==> src/rtl/motor_ctrl_pkg.sv <==
// Shared types, widths and the saturating clamp used by the wheel speed loop.
package motor_ctrl_pkg;

  localparam int SPEED_W = 7;
  localparam int DUTY_W  = 8;
  localparam int INTEG_W = 16;
  localparam int ERR_W   = SPEED_W + 1;
  localparam int U_W     = 18;

  typedef enum logic [1:0] {
    ST_IDLE  = 2'd0,
    ST_ERR   = 2'd1,
    ST_INTEG = 2'd2,
    ST_OUT   = 2'd3
  } pi_state_e;

  function automatic logic signed [31:0] clamp_s32(
    input logic signed [31:0] v,
    input logic signed [31:0] lo,
    input logic signed [31:0] hi
  );
    if (v < lo)      return lo;
    else if (v > hi) return hi;
    else             return v;
  endfunction

endpackage

==> src/rtl/pwm_gen.sv <==
// 8-bit PWM with prescaler; duty is shadowed and only taken at counter wrap
// so a period in progress always completes with its original duty.
module pwm_gen
  import motor_ctrl_pkg::*;
#(
  parameter int PWM_DIV = 1
) (
  input  logic              clk,
  input  logic              reset,
  input  logic              enable,
  input  logic [DUTY_W-1:0] duty,
  output logic              pwm_out
);

  localparam int DIV_W = (PWM_DIV > 1) ? $clog2(PWM_DIV) : 1;

  logic [DIV_W-1:0]  div_q,      div_d;
  logic [DUTY_W-1:0] cnt_q,      cnt_d;
  logic [DUTY_W-1:0] duty_act_q, duty_act_d;
  logic              tick;
  logic              wrap;

  assign tick = (div_q == DIV_W'(PWM_DIV - 1));
  assign wrap = tick && (cnt_q == {DUTY_W{1'b1}});

  always_comb begin
    div_d      = tick ? '0 : div_q + DIV_W'(1);
    cnt_d      = tick ? cnt_q + DUTY_W'(1) : cnt_q;
    duty_act_d = wrap ? duty : duty_act_q;
  end

  always_ff @(posedge clk or negedge reset) begin
    if (!reset) begin
      div_q      <= '0;
      cnt_q      <= '0;
      duty_act_q <= '0;
    end else begin
      div_q      <= div_d;
      cnt_q      <= cnt_d;
      duty_act_q <= duty_act_d;
    end
  end

  // Gated with enable directly so the drive drops in the same cycle.
  assign pwm_out = enable & (cnt_q < duty_act_q);

endmodule

==> src/rtl/speed_pi_ctrl.sv <==
// PI speed loop: one update per encoder window (ERR -> INTEG -> OUT), with
// integrator clamping, anti-windup on output saturation, and PWM drive.
module speed_pi_ctrl
  import motor_ctrl_pkg::*;
#(
  parameter int KP        = 4,
  parameter int KI        = 1,
  parameter int OUT_SHIFT = 2,
  parameter int INT_MAX   = 4095,
  parameter int PWM_DIV   = 1
) (
  input  logic               clk,
  input  logic               reset,
  input  logic               enable,
  input  logic [SPEED_W-1:0] setpoint,
  input  logic [SPEED_W-1:0] enc,
  input  logic               enc_strobe,
  output logic [DUTY_W-1:0]  duty,
  output logic               pwm_out,
  output logic               sat_hi,
  output logic               sat_lo,
  output logic               upd
);

  localparam logic signed [U_W-1:0] DUTY_MAX_U = U_W'((1 << DUTY_W) - 1);

  pi_state_e                  state_q,  state_d;
  logic                       strobe_q;
  logic signed [ERR_W-1:0]    err_q,    err_d;
  logic signed [INTEG_W-1:0]  integ_q,  integ_d;
  logic [DUTY_W-1:0]          duty_q,   duty_d;
  logic                       sat_hi_q, sat_hi_d;
  logic                       sat_lo_q, sat_lo_d;
  logic                       upd_q,    upd_d;

  logic                       strobe_edge;
  logic                       err_pos;
  logic                       err_neg;
  logic                       hold_integ;
  logic signed [31:0]         err_ext;
  logic signed [31:0]         integ_ext;
  logic signed [31:0]         integ_sum;
  logic signed [U_W-1:0]      u_s;
  logic signed [U_W-1:0]      u_sh;

  assign strobe_edge = enc_strobe & ~strobe_q & (state_q == ST_IDLE);

  assign err_pos    = ~err_q[ERR_W-1] & (err_q != '0);
  assign err_neg    = err_q[ERR_W-1];
  // Stop integrating further into a saturated output; unwinding is allowed.
  assign hold_integ = (sat_hi_q & err_pos) | (sat_lo_q & err_neg);

  assign err_ext   = 32'(err_q);
  assign integ_ext = 32'(integ_q);
  assign integ_sum = integ_ext + KI * err_ext;
  assign u_s       = U_W'(KP * err_ext + integ_ext);
  assign u_sh      = u_s >>> OUT_SHIFT;

  always_comb begin
    state_d  = state_q;
    err_d    = err_q;
    integ_d  = integ_q;
    duty_d   = duty_q;
    sat_hi_d = sat_hi_q;
    sat_lo_d = sat_lo_q;
    upd_d    = 1'b0;

    if (!enable) begin
      state_d  = ST_IDLE;
      err_d    = '0;
      integ_d  = '0;
      duty_d   = '0;
      sat_hi_d = 1'b0;
      sat_lo_d = 1'b0;
    end else begin
      unique case (state_q)
        ST_IDLE: begin
          if (strobe_edge) state_d = ST_ERR;
        end
        ST_ERR: begin
          err_d   = $signed({1'b0, setpoint}) - $signed({1'b0, enc});
          state_d = ST_INTEG;
        end
        ST_INTEG: begin
          if (!hold_integ) begin
            integ_d = INTEG_W'(clamp_s32(integ_sum, -INT_MAX, INT_MAX));
          end
          state_d = ST_OUT;
        end
        ST_OUT: begin
          duty_d   = DUTY_W'(clamp_s32(32'(u_sh), 0, (1 << DUTY_W) - 1));
          sat_hi_d = (u_sh > DUTY_MAX_U);
          sat_lo_d = u_sh[U_W-1];
          upd_d    = 1'b1;
          state_d  = ST_IDLE;
        end
        default: state_d = ST_IDLE;
      endcase
    end
  end

  always_ff @(posedge clk or negedge reset) begin
    if (!reset) begin
      state_q  <= ST_IDLE;
      strobe_q <= 1'b0;
      err_q    <= '0;
      integ_q  <= '0;
      duty_q   <= '0;
      sat_hi_q <= 1'b0;
      sat_lo_q <= 1'b0;
      upd_q    <= 1'b0;
    end else begin
      state_q  <= state_d;
      strobe_q <= enc_strobe;
      err_q    <= err_d;
      integ_q  <= integ_d;
      duty_q   <= duty_d;
      sat_hi_q <= sat_hi_d;
      sat_lo_q <= sat_lo_d;
      upd_q    <= upd_d;
    end
  end

  pwm_gen #(
    .PWM_DIV (PWM_DIV)
  ) u_pwm (
    .clk     (clk),
    .reset   (reset),
    .enable  (enable),
    .duty    (duty_q),
    .pwm_out (pwm_out)
  );

  assign duty   = duty_q;
  assign sat_hi = sat_hi_q;
  assign sat_lo = sat_lo_q;
  assign upd    = upd_q;

endmodule

==> config.mk <==
export PLATFORM = ihp-sg13g2
export DESIGN_NAME = speed_pi_ctrl
export DESIGN_NICKNAME = d
export VERILOG_FILES = /design/src/rtl/motor_ctrl_pkg.sv /design/src/rtl/pwm_gen.sv /design/src/rtl/speed_pi_ctrl.sv
export SDC_FILE = /design/constraint.sdc
export NUM_CORES = 1
export LEC_CHECK = 0
export ABC_AREA = 0
export BUFFER_PORTS_ARGS = -buffer_cell sg13g2_buf_4
export CAP_MARGIN = 20
export CORE_AREA = 18 18 122 125
export CTS_CLUSTER_DIAMETER = 50
export DETAILED_ROUTE_END_ITERATION = 16
export DIE_AREA = 0 0 140 143
export PLACE_DENSITY = 0.95
export SYNTH_ARGS = -nofsm -noshare
export SYNTH_HDL_FRONTEND = slang
export SYNTH_SLANG_ARGS = --single-unit
==> constraint.sdc <==
create_clock -name clk -period 3.1 [get_ports clk]
set_input_delay 0.155 -clock clk [delete_from_list [all_inputs] [get_ports clk]]
set_output_delay 0.155 -clock clk [all_outputs]
set_load 0.005 [all_outputs]
==> ihp-sg13g2_excerpts/config.mk <==
# Excerpt of ihp-sg13g2/config.mk
# The design's config.mk overrides what is set with ?=.
export DONT_USE_CELLS += \
sg13g2_lgcp_1 \
sg13g2_sighold \
sg13g2_slgcp_1 \
sg13g2_dfrbp_2
export CORE_MARGIN ?= 17.5
export PLACE_DENSITY ?= 0.65
export MIN_ROUTING_LAYER    ?= Metal2
export MAX_ROUTING_LAYER    ?= Metal5
==> ihp-sg13g2_excerpts/tech.lef <==
# Excerpt of ihp-sg13g2/lef/sg13g2_tech.lef
LAYER Metal2
  TYPE ROUTING ;
  DIRECTION VERTICAL ;
  PITCH 0.48 ;
  WIDTH 0.20 ;
END Metal2
LAYER Metal3
  TYPE ROUTING ;
  DIRECTION HORIZONTAL ;
  PITCH 0.42 ;
  WIDTH 0.20 ;
END Metal3
LAYER Metal4
  TYPE ROUTING ;
  DIRECTION VERTICAL ;
  PITCH 0.48 ;
  WIDTH 0.20 ;
END Metal4
LAYER Metal5
  TYPE ROUTING ;
  DIRECTION HORIZONTAL ;
  PITCH 0.42 ;
  WIDTH 0.20 ;
END Metal5
# Excerpt of ihp-sg13g2/lef/sg13g2_stdcell.lef
SITE CoreSite
  CLASS CORE ;
  SIZE 0.48 BY 3.78 ;
END CoreSite
==> ihp-sg13g2_excerpts/setRC.tcl <==
# Excerpt of ihp-sg13g2/setRC.tcl
# Resistance in kohm and capacitance in pF, per um of wire. Final timing uses extracted values instead.
set_layer_rc -layer Metal2 -resistance 2.53519E-03 -capacitance 1.69121E-04
set_layer_rc -layer Metal3 -resistance 1.54329E-03 -capacitance 1.82832E-04
set_layer_rc -layer Metal4 -resistance 6.31424E-04 -capacitance 1.66454E-04
set_layer_rc -layer Metal5 -resistance 6.84051E-04 -capacitance 8.57431E-05
set_wire_rc -signal -resistance 2.07259E-03 -capacitance 1.73072E-04
set_wire_rc -clock -resistance 2.48603E-03 -capacitance 1.44812E-04
==> ihp-sg13g2_excerpts/cells.lib <==
/* An excerpt, not the whole library; the values are those that the flow read. It holds, for a
   selection of cell families, the type with the most total area after synthesis. Some cells of the
   worst setup path after layout are included. Delay tables are given for some arcs of that path,
   cut to the rows and columns near its slews and loads. Of an arc's conditions, only those that set
   its delay on the path are kept. Other cells, attributes and tables are omitted. */
/* ihp-sg13g2/lib/sg13g2_stdcell_typ_1p20V_25C.lib */
library (sg13g2_stdcell_typ_1p20V_25C) {
  delay_model : table_lookup;
  capacitive_load_unit (1,pf);
  leakage_power_unit : "1pW";
  time_unit : "1ns";
  voltage_unit : "1V";
  input_threshold_pct_fall : 50;
  input_threshold_pct_rise : 50;
  nom_temperature : 25;
  nom_voltage : 1.2;
  output_threshold_pct_fall : 50;
  output_threshold_pct_rise : 50;
  slew_lower_threshold_pct_fall : 20;
  slew_lower_threshold_pct_rise : 20;
  slew_upper_threshold_pct_fall : 80;
  slew_upper_threshold_pct_rise : 80;
  operating_conditions (sg13g2_stdcell_typ_1p20V_25C) {
    process : 1;
    temperature : 25;
    voltage : 1.2;
  }
  lu_table_template (TIMING_DELAY_7x7ds1) {
    variable_1 : input_net_transition;
    variable_2 : total_output_net_capacitance;
  }
  cell (sg13g2_a21o_1) {
    area : 12.7008;
    pin (X) {
      direction : "output";
      function : "((A1*A2)+B1)";
      max_capacitance : 0.3;
      timing () {
        related_pin : "A2";
        timing_sense : positive_unate;
        timing_type : combinational;
        when : "!B1";
        cell_fall (TIMING_DELAY_7x7ds1) {
          index_1 ("0.0186, 0.0966");
          index_2 ("0.001, 0.0234");
          values ( \
            "0.100553, 0.165033", \
            "0.131804, 0.196942" \
          );
        }
      }
    }
    pin (A1) {
      direction : "input";
      capacitance : 0.00271758;
    }
    pin (A2) {
      direction : "input";
      capacitance : 0.00280734;
    }
    pin (B1) {
      direction : "input";
      capacitance : 0.00263163;
    }
  }
  cell (sg13g2_a21oi_2) {
    area : 14.5152;
    pin (Y) {
      direction : "output";
      function : "!((A1*A2)+B1)";
      max_capacitance : 0.6;
      timing () {
        related_pin : "A1";
        timing_sense : negative_unate;
        timing_type : combinational;
        cell_fall (TIMING_DELAY_7x7ds1) {
          index_1 ("0.0966, 0.174");
          index_2 ("0.001, 0.0468");
          values ( \
            "0.0637239, 0.17566", \
            "0.0806653, 0.212489" \
          );
        }
      }
    }
    pin (A1) {
      direction : "input";
      capacitance : 0.00581304;
    }
    pin (A2) {
      direction : "input";
      capacitance : 0.00608028;
    }
    pin (B1) {
      direction : "input";
      capacitance : 0.00564011;
    }
  }
  cell (sg13g2_a221oi_1) {
    area : 14.5152;
    pin (Y) {
      direction : "output";
      function : "!((A1*A2)+(B1*B2)+C1)";
      max_capacitance : 0.3;
      timing () {
        related_pin : "B1";
        timing_sense : negative_unate;
        timing_type : combinational;
        when : "(A1 * !A2 * B2 * !C1)";
        cell_rise (TIMING_DELAY_7x7ds1) {
          index_1 ("0.0186, 0.0966");
          index_2 ("0.001, 0.0234, 0.039");
          values ( \
            "0.0954356, 0.296232, 0.433787", \
            "0.122105, 0.32595, 0.464102" \
          );
        }
      }
      timing () {
        related_pin : "B2";
        timing_sense : negative_unate;
        timing_type : combinational;
        when : "(A1 * !A2 * B1 * !C1)";
        cell_rise (TIMING_DELAY_7x7ds1) {
          index_1 ("0.174, 0.3294");
          index_2 ("0.001, 0.0234");
          values ( \
            "0.157489, 0.364341", \
            "0.190059, 0.415989" \
          );
        }
      }
    }
    pin (A1) {
      direction : "input";
      capacitance : 0.00296655;
    }
    pin (A2) {
      direction : "input";
      capacitance : 0.00300247;
    }
    pin (B1) {
      direction : "input";
      capacitance : 0.00292453;
    }
    pin (B2) {
      direction : "input";
      capacitance : 0.00302059;
    }
    pin (C1) {
      direction : "input";
      capacitance : 0.0028559;
    }
  }
  cell (sg13g2_dfrbpq_1) {
    area : 48.9888;
    cell_leakage_power : 510.516;
    pin (Q) {
      direction : "output";
      function : "IQ";
      max_capacitance : 0.3;
      timing () {
        related_pin : "CLK";
        timing_sense : non_unate;
        timing_type : rising_edge;
        cell_fall (TIMING_DELAY_7x7ds1) {
          index_1 ("0.0186, 0.0966, 0.174");
          index_2 ("0.0234, 0.039, 0.0648");
          values ( \
            "0.209118, 0.243731, 0.300859", \
            "0.246853, 0.281603, 0.338701", \
            "0.272107, 0.306819, 0.363899" \
          );
        }
      }
    }
    pin (CLK) {
      direction : "input";
      capacitance : 0.00276968;
    }
    pin (D) {
      direction : "input";
      capacitance : 0.00141962;
    }
    pin (RESET_B) {
      direction : "input";
      capacitance : 0.00508666;
    }
    ff (IQ,IQN) {
      clear : "RESET_B'";
      clocked_on : "CLK";
      next_state : "D";
    }
  }
  cell (sg13g2_nand2_1) {
    area : 7.2576;
    cell_leakage_power : 81.2456;
    pin (Y) {
      direction : "output";
      function : "!(A*B)";
      max_capacitance : 0.3;
    }
    pin (A) {
      direction : "input";
      capacitance : 0.00288593;
    }
    pin (B) {
      direction : "input";
      capacitance : 0.00297812;
    }
  }
  cell (sg13g2_nor4_2) {
    area : 21.7728;
    pin (Y) {
      direction : "output";
      function : "!(A+B+C+D)";
      max_capacitance : 0.6;
      timing () {
        related_pin : "A";
        timing_sense : negative_unate;
        timing_type : combinational;
        cell_rise (TIMING_DELAY_7x7ds1) {
          index_1 ("0.0186, 0.0966");
          index_2 ("0.001, 0.0468, 0.078");
          values ( \
            "0.111204, 0.386114, 0.570494", \
            "0.13666, 0.41212, 0.597162" \
          );
        }
      }
    }
    pin (A) {
      direction : "input";
      capacitance : 0.00575888;
    }
    pin (B) {
      direction : "input";
      capacitance : 0.00571716;
    }
    pin (C) {
      direction : "input";
      capacitance : 0.00567206;
    }
    pin (D) {
      direction : "input";
      capacitance : 0.00553397;
    }
  }
  cell (sg13g2_o21ai_1) {
    area : 9.072;
    cell_leakage_power : 126.64;
    pin (Y) {
      direction : "output";
      function : "!((A1+A2)*B1)";
      max_capacitance : 0.3;
      timing () {
        related_pin : "A2";
        timing_sense : negative_unate;
        timing_type : combinational;
        cell_rise (TIMING_DELAY_7x7ds1) {
          index_1 ("0.0186, 0.0966");
          index_2 ("0.001, 0.0234, 0.039, 0.0648");
          values ( \
            "0.0584838, 0.216364, 0.323736, 0.501108", \
            "0.0878974, 0.251992, 0.359716, 0.537206" \
          );
        }
      }
    }
    pin (A1) {
      direction : "input";
      capacitance : 0.00337155;
    }
    pin (A2) {
      direction : "input";
      capacitance : 0.0033406;
    }
    pin (B1) {
      direction : "input";
      capacitance : 0.00320963;
    }
  }
  cell (sg13g2_xnor2_1) {
    area : 14.5152;
    cell_leakage_power : 194.767;
    pin (Y) {
      direction : "output";
      function : "!(A^B)";
      max_capacitance : 0.3;
    }
    pin (A) {
      direction : "input";
      capacitance : 0.00562179;
    }
    pin (B) {
      direction : "input";
      capacitance : 0.00508831;
    }
  }
}
# After elaboration in Yosys (flattened, before gate mapping)
# Index checks and enable logic that the tools add are counted.
dict set report op_classes {
  n_lt_le_gt_ge 6
  n_addsub 5
  eq_ne 9
  n_reduce_logical 4
  muxes 21
  bitwise 10
}
# op count
set op_table {}
lappend op_table {{$mux W16} 5}
lappend op_table {{$mux W8} 6}
lappend op_table {{$gt A15 B9 Y1 const B} 2}
lappend op_table {{$add A10 B16 Y17} 1}
lappend op_table {{$add A16 B8 Y17} 1}
lappend op_table {{$gt A17 B13 Y1 const B} 1}
lappend op_table {{$lt A17 B13 Y1 const B} 1}
lappend op_table {{$lt A15 B1 Y1 const B} 1}
lappend op_table {{$add A8 B1 Y8 const B} 1}
lappend op_table {{$eq A8 B8 Y1 const B} 1}
lappend op_table {{$lt A8 B8 Y1} 1}
lappend op_table {{$pmux W2 S4} 1}
lappend op_table {{$reduce_bool A8 Y1} 1}
lappend op_table {{$sub A7 B7 Y8} 1}
lappend op_table {{$mux W1} 7}
lappend op_table {{$and A1 B1 Y1} 6}
lappend op_table {{$ne A2 B1 Y1 const B} 3}
lappend op_table {{$eq A2 B2 Y1 const B} 2}
lappend op_table {{$mux W2} 2}
lappend op_table {{$ne A3 B3 Y1 const B} 1}
lappend op_table {{$not A1 Y1} 3}
lappend op_table {{$eq A2 B1 Y1 const B} 1}
lappend op_table {{$logic_not A2 Y1} 1}
lappend op_table {{$ne A2 B2 Y1 const B} 1}
lappend op_table {{other kinds (4)} 4}
dict set report word_totals {
  out_inout_bits 12
  input_bits 18
  reg_bits 55
}

# Longest topological paths before layout
dict set report logic_depth {
  depth_word 7
  depth_mapped 12
  depth_no_buf 9
}

# Cells and area by module
# From an unflattened synthesis, not the netlist that was laid out.
dict set report unflattened {
  hier_cells 487
  hier_area_um2 6943.5
}
# mod area_per_inst_um2 cells_each n_inst seq_area_each_um2
set by_module_without_submodules {}
lappend by_module_without_submodules {speed_pi_ctrl 5586.3 422 1 1714.6}
lappend by_module_without_submodules {pwm_gen 1357.2 65 1 783.8}

# Least setup slack after synthesis
# Ideal clock, no wire load.
dict set report synth_timing {
  path_kind {register to register}
  start {register err_q[0]}
  end {register integ_q[3]}
  setup_time_ps 133
  slack_ps 1460
  required_time_ps 2967
  path_stages_with_launch 13
  t_arrival_ps 1507
  path_cell_list {dfrbpq_1 buf_16 a21o_1 a221oi_1 buf_4 o21ai_1 a221oi_1 nor3_2 nor4_2 a21oi_2 o21ai_1 buf_2 a221oi_1}
}
dict set report synth_via {
  elab_chain_len 7
  word_cells_on_any_way 14
  cone_classes {add/sub (1); order compare (2); eq/ne (1); mux (5); bitwise (3); reduce/logical (2)}
}
# item line
set synth_lines {}
lappend synth_lines {{start: declaration} speed_pi_ctrl.sv:29} ;# logic signed [ERR_W-1:0] err_q, err_d;
lappend synth_lines {{start signal: assignment} speed_pi_ctrl.sv:115} ;# err_q <= err_d;
lappend synth_lines {{$add A16 B8 Y17} speed_pi_ctrl.sv:55} ;# assign integ_sum = integ_ext + KI * err_ext;
lappend synth_lines {{$gt A17 B13 Y1} motor_ctrl_pkg.sv:23} ;# else if (v > hi) return hi;
lappend synth_lines {{$mux W16} motor_ctrl_pkg.sv:23}
lappend synth_lines {{$mux W16} motor_ctrl_pkg.sv:22} ;# if (v < lo) return lo;
lappend synth_lines {{$mux W16} speed_pi_ctrl.sv:85} ;# if (!hold_integ) begin
lappend synth_lines {{$mux W16} speed_pi_ctrl.sv:76} ;# unique case (state_q)
lappend synth_lines {{$mux W16} speed_pi_ctrl.sv:68} ;# if (!enable) begin
lappend synth_lines {{end signal: assignment} speed_pi_ctrl.sv:116} ;# integ_q <= integ_d;
lappend synth_lines {{end: declaration} speed_pi_ctrl.sv:30} ;# logic signed [INTEG_W-1:0] integ_q, integ_d;
# Several ways; a longest one is shown, not always the timed one. The select of a mux whose other input is x is not followed.
# A chain may end at the register's enable or synchronous reset.

# Worst setup path in the final report
dict set report layout_timing {
  start {register integ_q[0]}
  end {register integ_q[6]}
}
dict set report layout_via {
  elab_chain_len 7
  word_cells_on_any_way 8
  cone_classes {add/sub (1); order compare (2); mux (5)}
}
# item line
set layout_lines {}
lappend layout_lines {{$add A16 B8 Y17 (*)} speed_pi_ctrl.sv:55}
lappend layout_lines {{$gt A17 B13 Y1} motor_ctrl_pkg.sv:23}
lappend layout_lines {{$mux W16} motor_ctrl_pkg.sv:23}
lappend layout_lines {{$mux W16 (*)} motor_ctrl_pkg.sv:22}
lappend layout_lines {{$mux W16 (*)} speed_pi_ctrl.sv:85}
lappend layout_lines {{$mux W16 (*)} speed_pi_ctrl.sv:76}
lappend layout_lines {{$mux W16 (*)} speed_pi_ctrl.sv:68}
# Every way passes the cells marked *; elsewhere a longest branch is shown, timed or not. The select of a mux whose other input is x is not followed.

# Use of the excerpt's cells after synthesis
# lib_cell count area_um2
set synth_cell_usage {}
lappend synth_cell_usage {dfrbpq_1 51 2498.4}
lappend synth_cell_usage {xnor2_1 33 479.0}
lappend synth_cell_usage {nand2_1 55 399.2}
lappend synth_cell_usage {o21ai_1 40 362.9}
lappend synth_cell_usage {a221oi_1 15 217.7}
lappend synth_cell_usage {a21o_1 17 215.9}
lappend synth_cell_usage {nor4_2 1 21.8}
lappend synth_cell_usage {a21oi_2 1 14.5}
lappend synth_cell_usage {{types not in the excerpt (26)} 267 2595.7}
lappend synth_cell_usage {{all cells} 480 6805.1}

# Cell delays on the worst setup path of the routed design
# Extracted parasitics: loads include the wires, and delays are computed at the effective capacitance, not at the whole load.
dict set report layout_launch {
  path_kind {register to register}
  launch_clk_at_ns 0.2348
}
# lib_cell arc edge_in_out wire_delay_in_ns in_slew_ns fanout output_load_pF arc_delay_ns
set layout_path_arcs {}
lappend layout_path_arcs {dfrbpq_1 {CLK to Q} {rise to fall} 0.0000 0.0524 6 0.0253 0.2294}
lappend layout_path_arcs {a21o_1 {A2 to X} {fall to fall} 0.0004 0.0833 3 0.0159 0.1695}
lappend layout_path_arcs {a221oi_1 {B1 to Y} {fall to rise} 0.0002 0.0651 8 0.0355 0.4204}
lappend layout_path_arcs {o21ai_1 {A2 to Y} {rise to fall} 0.0004 0.4910 4 0.0176 0.2336}
lappend layout_path_arcs {a221oi_1 {B2 to Y} {fall to rise} 0.0002 0.1804 1 0.0080 0.2236}
lappend layout_path_arcs {nor3_2 {A to Y} {rise to fall} 0.0001 0.1730 2 0.0120 0.0958}
lappend layout_path_arcs {nor4_2 {A to Y} {fall to rise} 0.0001 0.0614 1 0.0073 0.1632}
lappend layout_path_arcs {a21oi_2 {A1 to Y} {rise to fall} 0.0000 0.1278 4 0.0165 0.1110}
lappend layout_path_arcs {o21ai_1 {A2 to Y} {fall to rise} 0.0002 0.0799 6 0.0308 0.2948}
lappend layout_path_arcs {a221oi_1 {C1 to Y} {rise to fall} 0.0002 0.3261 1 0.0059 0.1092}
dict set report layout_capture {
  t_arrival_ns 2.2872
  required_time_ns 3.2029
  slack_ns 0.9157
}

==> flow_metrics.env <==
export IMPL_run_status="finished, final reports clean"
export IMPL_h_tree_depth=3
export IMPL_syn_nets=498
export IMPL_skew_ns=0.00654
export IMPL_maxSlewHeadroom_pct=80.3
export IMPL_hp_class="in -> async"
export IMPL_start_util_pct=62.0
export IMPL_finalHoldViolCount=0
export IMPL_synth_warnings=1
export IMPL_synth_ff_type="dfrbpq_1"
export IMPL_synth_seq_area_share_pct=36.7
export IMPL_slew_viol_final=0
export IMPL_synthesis_area_um2=6810
export IMPL_drv_fanout=0
export IMPL_cts_tree="done"
export IMPL_area_delta_synth_final_pct=7.68
export IMPL_cp_end_kind="flop"
export IMPL_antenna_found_initial=0
export IMPL_ir_worst_vdd_mv=1.75
export IMPL_synth_area_per_cell_um2=14.2
export IMPL_slowest_stage="a221oi_1"
export IMPL_core_area_um2=11000
export IMPL_dp_slack_ns=0.990
export IMPL_clkTransAtPathRegs_ns=0.05
export IMPL_yosysUniqueCellTypes=34
export IMPL_diodes=0
export IMPL_start_kind="flop"
export IMPL_cap_violations=0
export IMPL_critPathKind="reg -> reg"
export IMPL_fin_nets=540
export IMPL_grt_first_pass_wirelength_um=20700
export IMPL_placed_cells=510
export IMPL_pin_count=30
export IMPL_num_rows=28
export IMPL_portBuffers=29
export IMPL_clock_fmax_mhz=458
export IMPL_dieArea_um2=20000
export IMPL_crit_path_max_fanout=8
export IMPL_cts_sinks=51
export IMPL_wl_per_cell_um=23.7
export IMPL_arrival_ns=2.29
export IMPL_via_count=3486
export IMPL_p_leak_uw=0.264
export IMPL_ant_nets=0
export IMPL_via_per_inst=6.64
export IMPL_setup_tns_ns=0
export IMPL_cp_cell_sequence="a21o_1, a221oi_1, o21ai_1, a221oi_1, nor3_2, nor4_2, a21oi_2, o21ai_1, a221oi_1"
export IMPL_utilization_pct=66.8
export IMPL_clockRootBuffer="buf_4"
export IMPL_gr_total_overflow=0
export IMPL_synthCells=480
export IMPL_grt_max_degree=9
export IMPL_clk_path_buf_depth=2
export IMPL_cts_buffers=9
export IMPL_ys_ff_latch=51
export IMPL_die_h_um=143
export IMPL_cts_setup_buffers=0
export IMPL_cp_common_cell="a221oi_1"
export IMPL_tightest_slew_ns=0.495
export IMPL_cpPeakStageDelay_ns=0.42
export IMPL_drtIter0Drc=294
export IMPL_cp_required_ns=3.20
export IMPL_place_hpwl_um=10100
export IMPL_final_min_clock_period_ns=2.18
export IMPL_drc=0
export IMPL_rsz0062_at_grt="no"
export IMPL_critPathBufInv=0
export IMPL_finalWorstSetupSlack_ns=0.916
export IMPL_period_share_pct=70.5
export IMPL_grt_usage_pct=8.97
export IMPL_final_common_cell="nand2_1"
export IMPL_drive_above_1_share_pct=9.14
export IMPL_grt_pass1_vias=3336
export IMPL_p_per_area_nw_per_um2=179
export IMPL_num_tap_cells=0
export IMPL_final_cell_mix="nand2_1 (55), dfrbpq_1 (51), o21ai_1 (40), buf_4 (38), buf_1 (34)"
export IMPL_drt_pass1_iter_count=4
export IMPL_place_congestion=0.483
export IMPL_setup_viol=0
export IMPL_die_width_um=140
export IMPL_clkLatencyLatePin_ns=0.24
export IMPL_cp_top_family="compound AO/OA/AOI/OAI gates"
export IMPL_totalWireLength_um=12500
export IMPL_final_cells=525
[power breakdown]
part | internal [µW] | switching [µW] | total [µW]
clock network | 112 | 147 | 259
logic | 62.2 | 84.3 | 147
registers | 896 | 9.94 | 905
total | 1070 | 241 | 1310
[metal layers]
layer | part of all wire [%] | global-route usage (%) | up-vias | wire (µm)
Metal5 | 0 | 0 | - | 0
Metal4 | 8.2 | 0.723 | 0 | 1020
Metal3 | 41 | 12.3 | 152 | 5050
Metal2 | 51 | 24.7 | 1563 | 6380
Metal1 | - | - | 1771 | -
[synth_stat cells (3+ instances only)]
master / number / area (µm²)
dfrbpq_1: 51 / 2500
nor4_1: 7 / 76.2
nand3b_1: 3 / 38.1
or2_1: 13 / 118
buf_2: 11 / 99.8
mux2_1: 12 / 218
nor2_1: 33 / 240
a21oi_1: 22 / 200
nand2b_1: 10 / 90.7
a21o_1: 17 / 216
o21ai_1: 40 / 363
inv_1: 28 / 152
buf_1: 18 / 131
nand3_1: 13 / 118
xor2_1: 11 / 160
a22oi_1: 20 / 217
xnor2_1: 33 / 479
buf_4: 3 / 43.5
and3_1: 7 / 88.9
nor3_1: 13 / 118
nor3_2: 3 / 49.0
and2_1: 12 / 109
a221oi_1: 15 / 218
nor2b_1: 14 / 127
or3_1: 4 / 50.8
nand2_1: 55 / 399
[stage by stage]
stage,power [µW],cell area (µm²),hold WS [ns]
2_1_floorplan,1020,6810,0.187
3_3_place_gp,1060,7150,0.251
3_5_place_dp,1060,7150,0.252
4_1_cts,1310,7310,0.000420
5_1_grt,1360,7330,0.0651
6_report,1310,7330,0.0908
[path summary, 6_finish.rpt]
check	startpoint	endpoint	slack, ns	cells after the start
hold / removal	reset	err_q[7]	0.09	1
max in group asynchronous	reset	u_pwm.cnt_q[3]	2.20	4
setup / recovery	integ_q[0]	integ_q[6]	0.92	9
min in group clk	enable	upd	0.12	3
setup reg to reg	integ_q[0]	integ_q[6]	0.92	9
hold reg to reg	u_pwm.cnt_q[5]	u_pwm.cnt_q[5]	0.30	1
[cell families (layout without fill, tap and decap cells)]
group                     Yosys count  count (layout)  share of synthesized area [%]
and+or+nand+nor                   197             197                           25.7
muxes                              12              12                           3.20
AOI/OAI and AO/OA                 115             115                           18.0
DFF                                51              51                           36.7
buffers and inverters              61             106                           6.93
xor gates and xnor gates           44              44                           9.39
[sequential cells by signal, summed over array words and instances, names as in the netlist]
signal / count
u_pwm.duty_act_q: 8
upd: 1
err_q: 8
integ_q: 13
duty: 8
u_pwm.cnt_q: 8
state_q: 2
sat_lo: 1
sat_hi: 1
strobe_q: 1
[layout make-up]
class | count | area [µm²]
fill | 555 | 3650
clock inverter | 5 | 27.2
inverter | 28 | 152
timing repair buffer | 64 | 684
multi-input combinational | 368 | 3840
sequential | 51 | 2500
clock buffer | 9 | 131
[what timing repair did]
item                      in CTS  in global routing
hold buffers                   0                  1
hold endpoints to repair       0                  1
gates resized for setup        0                  0
(Power assumes the default switching activity.)
